==> src/rtl/lc3b_types.sv <==
// Shared LC-3b types: word and cache-line widths plus the memory arbiter state.
// Used by cache_arbiter (optional round-robin via CACHE_ARB_ROUND_ROBIN_EN).
package lc3b_types;

  typedef logic [15:0]  lc3b_word;
  typedef logic [127:0] lc3b_cache_line;

  typedef enum logic [1:0] {
    ARB_IDLE    = 2'd0,
    ARB_SERVE_I = 2'd1,
    ARB_SERVE_D = 2'd2
  } lc3b_arb_state;

  // A client asserting both read and write is treated as a write.
  function automatic logic arb_read_cmd(input logic rd, input logic wr);
    return rd & ~wr;
  endfunction

endpackage

==> src/rtl/cache_arbiter_control.sv <==
// Arbiter FSM and grant selection between the I-cache and D-cache clients.
// CACHE_ARB_ROUND_ROBIN_EN selects round-robin contention; otherwise D-cache wins.
module cache_arbiter_control
  import lc3b_types::*;
(
  input  logic          clk,
  input  logic          rst,
  input  logic          i_req,
  input  logic          d_req,
  input  logic          pmem_resp,
  output lc3b_arb_state state
);

  lc3b_arb_state state_q, state_d;
  lc3b_arb_state contend_state;

`ifdef CACHE_ARB_ROUND_ROBIN_EN
  // 1 means the D-cache held the most recent grant.
  logic last_d_q, last_d_d;

  always_comb begin
    contend_state = last_d_q ? ARB_SERVE_I : ARB_SERVE_D;
  end
`else
  always_comb begin
    contend_state = ARB_SERVE_D;
  end
`endif

  always_comb begin
    state_d = state_q;
    unique case (state_q)
      ARB_IDLE: begin
        if (i_req && d_req) begin
          state_d = contend_state;
        end else if (i_req) begin
          state_d = ARB_SERVE_I;
        end else if (d_req) begin
          state_d = ARB_SERVE_D;
        end
      end
      ARB_SERVE_I, ARB_SERVE_D: begin
        if (pmem_resp) begin
          state_d = ARB_IDLE;
        end
      end
      default: state_d = ARB_IDLE;
    endcase
  end

`ifdef CACHE_ARB_ROUND_ROBIN_EN
  always_comb begin
    last_d_d = last_d_q;
    if (state_q == ARB_IDLE && state_d != ARB_IDLE) begin
      last_d_d = (state_d == ARB_SERVE_D);
    end
  end

  always_ff @(posedge clk or posedge rst) begin
    if (rst) begin
      last_d_q <= 1'b1;
    end else begin
      last_d_q <= last_d_d;
    end
  end
`endif

  always_ff @(posedge clk or posedge rst) begin
    if (rst) begin
      state_q <= ARB_IDLE;
    end else begin
      state_q <= state_d;
    end
  end

  assign state = state_q;

endmodule

==> src/rtl/cache_arbiter.sv <==
// Two-client (I-cache / D-cache) physical memory arbiter: output muxing only.
// Define CACHE_ARB_ROUND_ROBIN_EN for round-robin contention, else D-cache priority.
module cache_arbiter
  import lc3b_types::*;
(
  input  logic           clk,
  input  logic           rst,

  input  logic           i_mem_read,
  input  logic           i_mem_write,
  input  lc3b_word       i_mem_address,
  input  lc3b_cache_line i_mem_wdata,
  output lc3b_cache_line i_mem_rdata,
  output logic           i_mem_resp,

  input  logic           d_mem_read,
  input  logic           d_mem_write,
  input  lc3b_word       d_mem_address,
  input  lc3b_cache_line d_mem_wdata,
  output lc3b_cache_line d_mem_rdata,
  output logic           d_mem_resp,

  output logic           pmem_read,
  output logic           pmem_write,
  output lc3b_word       pmem_address,
  output lc3b_cache_line pmem_wdata,
  input  lc3b_cache_line pmem_rdata,
  input  logic           pmem_resp
);

  lc3b_arb_state state;

  cache_arbiter_control u_control (
    .clk       (clk),
    .rst       (rst),
    .i_req     (i_mem_read | i_mem_write),
    .d_req     (d_mem_read | d_mem_write),
    .pmem_resp (pmem_resp),
    .state     (state)
  );

  // Commands follow the granted client live, so a dropped request is visible downstream.
  always_comb begin
    pmem_read    = 1'b0;
    pmem_write   = 1'b0;
    pmem_address = '0;
    pmem_wdata   = '0;
    i_mem_resp   = 1'b0;
    d_mem_resp   = 1'b0;
    unique case (state)
      ARB_SERVE_I: begin
        pmem_read    = arb_read_cmd(i_mem_read, i_mem_write);
        pmem_write   = i_mem_write;
        pmem_address = i_mem_address;
        pmem_wdata   = i_mem_wdata;
        i_mem_resp   = pmem_resp;
      end
      ARB_SERVE_D: begin
        pmem_read    = arb_read_cmd(d_mem_read, d_mem_write);
        pmem_write   = d_mem_write;
        pmem_address = d_mem_address;
        pmem_wdata   = d_mem_wdata;
        d_mem_resp   = pmem_resp;
      end
      default: begin
      end
    endcase
  end

  assign i_mem_rdata = pmem_rdata;
  assign d_mem_rdata = pmem_rdata;

endmodule

==> config.mk <==
export PLATFORM = asap7
export DESIGN_NAME = cache_arbiter
export DESIGN_NICKNAME = d
export VERILOG_FILES = /design/src/rtl/lc3b_types.sv /design/src/rtl/cache_arbiter_control.sv /design/src/rtl/cache_arbiter.sv
export SDC_FILE = /design/constraint.sdc
export NUM_CORES = 1
export LEC_CHECK = 0
export ABC_AREA = 1
export BUFFER_PORTS_ARGS = -buffer_cell BUFx2_ASAP7_75t_R
export CORE_AREA = 0.5 0.5 28.2 28.4
export CORNER = BC
export DETAILED_ROUTE_END_ITERATION = 6
export DIE_AREA = 0 0 28.7 28.9
export PLACE_DENSITY = 0.39
export RECOVER_POWER = 100
export SLEW_MARGIN = 0
export SYNTH_ARGS = -nofsm -noshare
export SYNTH_HDL_FRONTEND = slang
export SYNTH_SLANG_ARGS = --single-unit
export TNS_END_PERCENT = 100
==> constraint.sdc <==
# times in ps, capacitances in fF
create_clock -name clk -period 140 [get_ports clk]
set_input_delay 7 -clock clk [delete_from_list [all_inputs] [get_ports clk]]
set_output_delay 7 -clock clk [all_outputs]
set_load 3 [all_outputs]
; ---- After elaboration in Yosys (flattened, before gate mapping)
; Index checks and enable logic that the tools add are counted.
[totals]
regBits = 2
input_bits = 423
output_inout_bits = 404
wordCells = 26
[classes]
eq_ne = 4
n_mux = 11
bitwise_logic = 6
n_reduce_logical = 4
[op_table]
columns = op, n
row1 = $pmux 128 s2, 1
row2 = $pmux 16 s2, 1
row3 = $mux 2, 4
row4 = $ne 4x1->1 const B, 1
row5 = $pmux 1 s2, 2
row6 = $pmux 2 s2, 1
row7 = $and 1x1->1, 2
row8 = $eq 2x1->1 const B, 1
row9 = $eq 2x2->1 const B, 1
row10 = $logic_not 2->1, 1
row11 = $mux 1, 2
row12 = $ne 2x2->1 const B, 1
row13 = $not 1->1, 2
row14 = $or 1x1->1, 2
row15 = $reduce_and 2->1, 1
row16 = $reduce_or 2->1, 1
row17 = $logic_and 1x1->1, 1

; ---- Longest topological paths before layout
; Gate-level depths: netlist of the first run.
[logic_depth]
depth_word = 5
mapped_depth = 5
ltp_nobuf = 3

; ---- By module
; A second synthesis of the first run with hierarchy kept.
[unflattened]
cells_unflattened = 754
area_unflattened_um2 = 67.476
[by_module_without_submodules]
columns = module, n_inst, cells_per_inst, area_each_um2, seq_area_each_um2
row1 = cache_arbiter, 1, 738, 65.260, 0.000
row2 = cache_arbiter_control, 1, 16, 2.216, 0.758

; ---- Worst setup path before layout of the first run
; No wires, ideal clock.
[synth_path]
kind = reg2out
from = register u_control.state_q[0] (netlist: u_control.state[0])
to = output port pmem_wdata[100]
arrival_time_ps = 135.5
path_slack_ps = -2.5
path_stages_with_launch = 6
cell_sequence = DFFASRHQNx1 INVx2 NAND2x2 BUFx6f BUFx6f OAI22x1
[synth_via]
elab_chain_len = 2
word_cells_on_any_way = 3
classes_between = eq/ne: 2 / mux: 1
[synth_lines]
columns = element, line_no
row1 = from (decl), cache_arbiter_control.sv:14  ; lc3b_arb_state state_q, state_d;
row2 = from (signal assigned), cache_arbiter_control.sv:72  ; state_q <= state_d;
row3 = $eq 2x2->1 / $eq 2x1->1 (equally long branches), cache_arbiter.sv:50  ; unique case (state)
row4 = $pmux 128 s2 (*), cache_arbiter.sv:50
row5 = to (decl), cache_arbiter.sv:26  ; output lc3b_cache_line pmem_wdata,
; Mark *: on every way between the ends. The rest lies on a longest branch, timed or not.

; ---- Worst setup path in the final report of the first run
[layout_path]
from = register u_control.state_q[1] (netlist: u_control.state[1])
to = output port pmem_wdata[116]
; Same word-level chain as after synthesis.

==> reports/metrics.yaml, run 1 <==
path_clk_slew_ps: 6
max_slew_margin_pct: 85.85
synth_warnings: 1
crit_chain: "INVx3 > NAND2x2 > BUFx6f > BUFx3 > BUFx6f > OAI22x1 > BUFx3"
use_m4_pct: 5.245
p_sw_share_pct: 49.24
routedWlPerCell_um: 3.154
syn_area_per_cell_um2: 0.08232
setup_tns_ps: -8205
vias: 6801
holdWs_ps: 0.8932
drt-pass1-iter-count: 2
p_leak_nw: 50.96
cts.htree.levels: 1
critical_path_required_ps: 133
pwr-share-comb_pct: 96.1
start_util_pct: 7.987
busiest_layer: "M2"
post-route-period-util_pct: 144.5
grt_max_degree: 19
violations: "negative setup slack"
hold_violations: 0
grt_pass1_vias: 6639
design_area_um2: 89.84
postRouteAntennaNets: 0
cts_num_sinks: 2
clockBufferDepth: 2
status: "finished with violations"
cp_max_fo: 9
min_path_type: "in2async"
cts_tree: "built"
drt-initial-drc-count: 86
area_growth_pct: 46.30
io_buffer_count: 442
sequentialPowerShare_pct: 1.1
core_um2: 768.9
ios: 827
dp_cells: 1199
worstMarginPinSlew_ps: 45.28
setup_slack_ps: -62.26
power.internal_mw: 1.991
fin_skew_ps: 0.2544
insertedDiodeCount: 0
die_y_um: 28.90
viasPerCell: 5.525
use_m3_pct: 7.819
rows: 103
clockPowerShare_pct: 2.8
max_stage_delay_ps: 55
fill_cells: 3134
power.net_switching_mw: 1.931
drcViolationCount: 0
die_w_um: 28.70
synthCells: 746
grt_pass1_wl_um: 4921
fmax_mhz: 4944
ys_ff_latch: 2
grt_use_m2_pct: 9.375
fin_crit_ps: 202.3
drive_above_1_share_pct: 53.44
netlist_area_um2: 61.41
hpwl_um: 3518
place_area_um2: 81.44
overflow: 0
die_area_um2: 829.4
seq_area_frac_synth_pct: 1.235
synth.distinct_cells: 16
peakVddDrop_v: 0.007836
power.density_nw_per_um2: 43650
root_buffer: "BUFx8"
crit_path_end_kind: "primary output"
largest_reg_flops: 2
grt_util_all_layers_pct: 5.246
cp-start-kind: "flop"
cap_viol_max_count: 0
fin_cells: 1231
final_cell_mix: "353 x BUFx2, 293 x INVx1, 146 x OAI22x1, 108 x BUFx3, 26 x BUFx6f"
wl_um: 3883
final_common_cell: "BUFx2"
cpMaxStageDelayCell: "DFFASRHQNx1"
gp_congestion: 0.5708
crit_type: "reg2out"
final_nets: 1398
insertion_delay_ps: 30
slew_violations: 0
total_power_mw: 3.922
rsz0062_at_grt: "true"
critPathArrivalTime_ps: 195
cts_made_buffers: 3
finalSetupViolCount: 148
==> critical path, delay by kind of cell (launching register included) <==
| kind | cells | cell delay, ps |
|---|---|---|
| DFF | 1 | 55 |
| and+or+nand+nor | 1 | 10 |
| buffers and inverters | 5 | 79 |
| AOI/OAI and AO/OA | 1 | 14 |
==> power by group through the flow <==
stage / combinational [mW] / sequential [mW] / clock, mW
floorplan: 2.49 / 0.0477 / 0
global placement: 3.15 / 0.0454 / 0
detailed placement: 3.15 / 0.0449 / 0
CTS: 3.63 / 0.0430 / 0.111
global route: 3.94 / 0.0440 / 0.114
finish: 3.77 / 0.0432 / 0.111
==> stage by stage <==
step | worst slack, ps | util, %
floorplan | -2.525 | -
global placement | -34.35 | 10.59
detailed placement | -33.55 | 10.59
CTS | -61.22 | 11.35
global route | -70.32 | 11.68
finish | -62.26 | 11.68
==> Yosys cell counts, drive strengths merged <==
master / n / area (um^2)
AND2: 1 / 0.08748
BUF: 288 / 24.83
DFFASRHQN: 2 / 0.7582
INV: 295 / 12.95
NAND2: 5 / 0.5540
NAND3: 2 / 0.3208
NOR2: 4 / 0.3499
OAI21: 2 / 0.2333
OAI22: 146 / 21.29
TIEHI: 1 / 0.04374
==> timing repair <==
action,4_1_cts,5_1_grt
hold buffers,6,0
setup endpoints to repair,148,148
cloned,5,4
pin swaps,27,25
gates resized for setup,112,44
endpoints found under the hold margin,4,0
setup buffers,8,7
==> area by class of cell <==
class	instances	area, um^2	share of cell area, %
Timing Repair Buffer	511	45.11	50.21
Multi-Input combinational cell	160	22.89	25.48
Inverter	295	12.95	14.41
Tap cell	258	7.523	8.374
Sequential cell	2	0.7582	0.8439
Clock buffer	3	0.5249	0.5842
Tie cell	2	0.08748	0.09737
==> metal layers <==
metal,up-vias,routed length (um),share of wire [%]
M7,-,0,0
M6,8,152,3.9
M5,205,448,12
M4,462,745,19
M3,702,1271,33
M2,3022,1264,33
M1,2402,-,-
==> kinds of logic (layout without fill, tap and decap cells) <==
| logic type | Yosys count | count (layout) | synth area share [%] |
|---|---|---|---|
| buffers and inverters | 583 | 809 | 61.51 |
| other | 1 | 2 | 0.07123 |
| DFF | 2 | 2 | 1.235 |
| AOI/OAI and AO/OA | 148 | 148 | 35.04 |
| and+or+nand+nor | 12 | 12 | 2.137 |
==> worst paths after layout <==
kind	startpoint	to	cells after the start	slack (ps)
hold / removal	rst	u_control.state[0]	4	0.9
max in group asynchronous	rst	u_control.state[1]	4	129
hold reg to reg	u_control.state[1]	u_control.state[0]	3	76
setup reg to reg	u_control.state[1]	u_control.state[1]	5	16
min in group clk	i_mem_read	u_control.state[0]	4	4
setup / recovery	u_control.state[1]	pmem_wdata[116]	7	-62
Power figures use the tool's default switching activity.
==> inputs of run 2 (changes only) <==
- BUFFER_PORTS_ARGS: -buffer_cell BUFx2_ASAP7_75t_R -> default
- DONT_BUFFER_PORTS: default -> 1
- PLACE_DENSITY: 0.39 -> 0.3
==> run 2 against run 1 <==
  * The flow still finishes with violations (negative setup slack)
  * Wire length down 34%
  * Global-route usage fell by 1.9 points
  * Fmax grew 3.7%
  * Clock power hardly changed
  * Critical endpoint is now pmem_wdata[92]
  * Largest power group unchanged
==> reports/metrics.yaml, run 2 (synthesis results as in run 1) <==
power.density_nw_per_um2: 52700
final_util_pct: 7.712
drcViolationCount: 0
startpoint: "u_control.state[1]"
drt-initial-drc-count: 54
path_clk_slew_ps: 6
status: "finished with violations"
hp-start: "i_mem_write"
cts_made_buffers: 3
violations: "negative setup slack"
overflow: 0
cp-start-kind: "flop"
wl_um: 2566
place_area_um2: 49.31
crit_buf_inv: 4
fill_cells: 2771
cp_max_fo: 17
grt_max_degree: 24
postRouteAntennaNets: 0
root_buffer: "BUFx8"
cts_tree: "built"
finalSetupViolCount: 148
crit_path_end_kind: "primary output"
design_area_um2: 59.30
crit_type: "reg2out"
setup_slack_ps: -55.13
fin_crit_ps: 195.1
area_growth_pct: -3.443
routedWlPerCell_um: 3.236
grt_pass1_wl_um: 3255
m3_length_um: 827
drt-pass1-iter-count: 5
wl_m4_um: 624
final_nets: 960
cap_viol_max_count: 0
whs_path_depth: 4
worstMarginPinSlew_ps: 60.34
clockBufferDepth: 2
slew_violations: 0
die_y_um: 28.90
min_path_type: "in2reg"
cts.htree.levels: 1
regArea_um2: 0.7582
fin_skew_ps: 0.2646
critPathArrivalTime_ps: 188
grt_util_all_layers_pct: 3.370
largest_reg_flops: 2
peakVddDrop_v: 0.01142
hold_violations: 0
cts_num_sinks: 2
setup_tns_ps: -6929
reg2reg_depth: 6
crit_chain: "BUFx3 > INVx3 > NAND2x2 > BUFx6f > BUFx24 > OAI22x1"
grt_pass1_vias: 4936
rsz0062_at_grt: "true"
io_buffer_count: 0
insertedDiodeCount: 0
m2Wirelength_um: 650
final_cell_mix: "293 x INVx1, 146 x OAI22x1, 23 x BUFx12f, 16 x BUFx6f, 10 x BUFx2"
gp_congestion: 0.6762
max_stage_delay_ps: 43
start_util_pct: 7.987
vias: 4907
crit_family: "buffers and inverters"
drive_above_1_share_pct: 15.51
die_w_um: 28.70
hpwl_um: 2204
max_slew_margin_pct: 81.14
final_common_cell: "INVx1"
insertion_delay_ps: 30
post-route-period-util_pct: 139.4
core_um2: 768.9
die_area_um2: 829.4
critical_path_required_ps: 133
p_leak_nw: 35.00
cp_num_cells: 6
r2r-start: "u_control.state[0]"
total_power_mw: 3.125
rows: 103
cpMaxStageDelayCell: "DFFASRHQNx1"
multi_input_area_um2: 22.95
ios: 827
holdWs_ps: 3.518
fmax_mhz: 5125
viasPerCell: 6.188
==> run 2: power breakdown <==
part | leakage (nW) | switching (mW) | internal [mW]
combinational | 34.3 | 1.68 | 1.29
clock | 0.457 | 0.0148 | 0.0960
sequential | 0.223 | 0.00636 | 0.0305
total | 35.0 | 1.70 | 1.42
==> run 2: final timing paths <==
path | slack (ps) | end
max reg2reg | 5 | u_control.state[0]
max | -55 | pmem_wdata[92]
min in group asynchronous | 11 | u_control.state[1]
min reg2reg | 80 | u_control.state[0]
min | 4 | u_control.state[0]
max in group asynchronous | 118 | u_control.state[0]
==> run 2: what timing repair did <==
item	CTS	global route
endpoints found under the setup margin	148	148
resized for setup	48	10
pin swaps	55	45
setup buffers	16	2
gates cloned	17	0
endpoints found under the hold margin	4	0
hold buffers	10	0
==> run 2: cell type report <==
class / instances / share of cell area [%]
clock buffer: 3 / 0.8852
inverter: 295 / 21.83
multi-input combinational: 160 / 38.70
sequential: 2 / 1.279
tap: 258 / 12.69
tie: 2 / 0.1475
timing repair buffer: 73 / 24.47
==> run 2: worst min-delay path, stage by stage <==
cell and delay [ps]:
NOR2x1 6, BUFx2 13, OAI21x1 6, BUFx2 13
==> run 2: metrics by stage <==
stage          setup slack (ps)  std cells
6_report                 -55.13        793
5_1_grt                  -60.54        793
4_1_cts                  -52.62        794
3_5_place_dp             -27.84        748
3_3_place_gp             -25.94        748
2_1_floorplan            -2.525        747
==> run 2: layer usage <==
metal / GRT usage, % / up-vias / part of all wire, %
M1: - / 1526 / -
M2: 5.071 / 2026 / 25
M3: 5.019 / 686 / 32
M4: 4.121 / 430 / 24
M5: 1.329 / 229 / 11
M6: 2.338 / 10 / 6.3
M7: 0.2162 / - / 0.74
==> inputs of run 3 (changes only) <==
- CELL_PAD_IN_SITES_DETAIL_PLACEMENT: default -> 1
- CELL_PAD_IN_SITES_GLOBAL_PLACEMENT: default -> 2
- CORE_AREA: 0.5 0.5 28.2 28.4 -> 0.5 0.5 27.7 27.9
- DIE_AREA: 0 0 28.7 28.9 -> 0 0 28.2 28.4
- PLACE_DENSITY: 0.3 -> 0.44
==> run 3 against run 2 <==
  * The flow still finishes with violations (negative setup slack)
  * Count of clock-buffer cells in the layout stayed put
  * Cell count grew 0.63%
  * Clock skew barely moved
  * Total power decreased by 7.4%
  * Sequential share of layout area about the same
  * Utilization is 0.16 points higher
  * Die area down 3.4%
  * Flip-flop and latch count stayed put
  * First-iteration DRC count is 26% lower
  * Critical path depth fell by 1
  * Critical path type unchanged
  * Highest routed layer unchanged
==> reports/metrics.yaml, run 3 (synthesis results as in run 1) <==
cpMaxStageDelayCell: "DFFASRHQNx1"
r2r-start: "u_control.state[1]"
insertedDiodeCount: 0
cts_tree: "built"
hp-start: "i_mem_write"
setup_slack_ps: -49.80
drt-initial-drc-count: 40
wl_um: 2559
die_y_um: 28.40
viasPerCell: 5.992
cp_max_fo: 15
hold_violations: 0
dp_cells: 758
grt_max_degree: 20
power.density_nw_per_um2: 49760
violations: "negative setup slack"
routedWlPerCell_um: 3.207
critPathArrivalTime_ps: 183
p_leak_nw: 33.81
die_w_um: 28.20
peakVddDrop_v: 0.01540
crit_family: "buffers and inverters"
status: "finished with violations"
whs_path_depth: 4
final_common_cell: "INVx1"
max_slew_margin_pct: 84.56
critical_path_required_ps: 133
largest_reg_flops: 2
fin_cells: 798
ios: 827
hpwl_um: 2179
cts.htree.levels: 1
final_cell_mix: "293 x INVx1, 146 x OAI22x1, 28 x BUFx12f, 24 x BUFx6f, 19 x BUFx3"
postRouteAntennaNets: 0
cp-start-kind: "flop"
cts_made_buffers: 3
place_area_um2: 49.78
drive_above_1_share_pct: 16.88
crit_chain: "BUFx3 > NAND2x2 > BUFx6f > BUFx12f > OAI22x1"
drcViolationCount: 0
root_buffer: "BUFx8"
r2r_setup_slack_ps: -2
total_power_mw: 2.894
rows: 101
crit_type: "reg2out"
start_util_pct: 8.307
overflow: 0
min_path_type: "in2reg"
worstMarginPinSlew_ps: 49.40
fin_skew_ps: 0.2286
grt_pass1_vias: 4890
area_growth_pct: -5.294
io_buffer_count: 0
die_area_um2: 800.9
holdPathEnd: "u_control.state[0]"
gp_congestion: 0.5544
rsz0062_at_grt: "true"
fill_cells: 2985
crit_buf_inv: 3
final_nets: 970
slew_violations: 0
max_stage_delay_ps: 44
reg2reg_to: "u_control.state[0]"
cap_viol_max_count: 0
drt-pass1-iter-count: 2
fin_crit_ps: 189.8
grt_util_all_layers_pct: 3.453
crit_path_end_kind: "primary output"
design_area_um2: 58.16
vias: 4782
clockBufferDepth: 2
path_clk_slew_ps: 6
finalSetupViolCount: 149
cts_num_sinks: 2
core_um2: 739.2
setup_tns_ps: -6353
fmax_mhz: 5269
place_ws_ps: -28.52
reg2reg_depth: 7
post-route-period-util_pct: 135.6
grt_pass1_wl_um: 3275
insertion_delay_ps: 30
[run 3: cell types whose count changed in the layout (fill, tap and decap cells not counted), moves of 4 or more]
cell / delta
BUFx12f: +5
BUFx3: +10
BUFx24: -4
BUFx16f: -7
BUFx6f: +8
[run 3: final cells by class]
type	instances	area [um^2]	area share [%]
Tap cell	253	7.377	12.68
Tie cell	2	0.08748	0.1504
Sequential cell	2	0.7582	1.304
Multi-Input combinational cell	160	22.95	39.46
Inverter	295	12.95	22.26
Clock buffer	3	0.5249	0.9025
Timing Repair Buffer	83	13.52	23.24
[run 3: power by group]
| group | switching [mW] | total (mW) | internal (mW) | leakage [nW] |
|---|---|---|---|---|
| sequential | 0.00499 | 0.0355 | 0.0305 | 0.223 |
| combinational | 1.65 | 2.75 | 1.09 | 33.1 |
| clock | 0.0146 | 0.111 | 0.0960 | 0.457 |
| total | 1.67 | 2.89 | 1.22 | 33.8 |
[run 3: worst max-delay path by stage]
stage               cells past startpoint               start  slack [ps]              end
floorplan                               5  u_control.state[0]          -3  pmem_wdata[100]
CTS                                     6  u_control.state[1]         -50   pmem_wdata[66]
global placement                        4  u_control.state[0]         -30   pmem_wdata[72]
finish                                  5  u_control.state[0]         -50   pmem_wdata[95]
detailed placement                      4  u_control.state[0]         -29   pmem_wdata[72]
global route                            5  u_control.state[0]         -58   pmem_wdata[72]
[run 3: repair_timing]
action / 4_1_cts / 5_1_grt
hold buffers: 10 / 0
resized for setup: 59 / 22
endpoints found under the hold margin: 4 / 0
endpoints found under the setup margin: 148 / 148
setup buffers: 12 / 5
pin swaps: 76 / 48
gates cloned: 8 / 3
[run 3: metrics by stage]
step	util, %	hold slack [ps]
floorplan	-	-6.111
global placement	6.733	-3.163
detailed placement	6.733	-2.933
CTS	7.649	2.072
global route	7.868	5.784
finish	7.868	3.543
[run 3: worst register-to-register path: cells and delay by family, from the launching register on]
kind	cells	stage delay [ps]
buf+inv	4	57
flops	1	41
simple gates	2	21
compound gates	1	10
[run 3: per-layer routing]
metal	global-route usage [%]	wire length, um	up-vias	part of all wire, %
M7	0	2	-	0.078
M2	5.150	636	1993	25
M4	3.133	505	389	20
M5	1.014	252	272	9.8
M6	3.613	245	24	9.6
M1	-	-	1546	-
M3	5.829	916	558	36
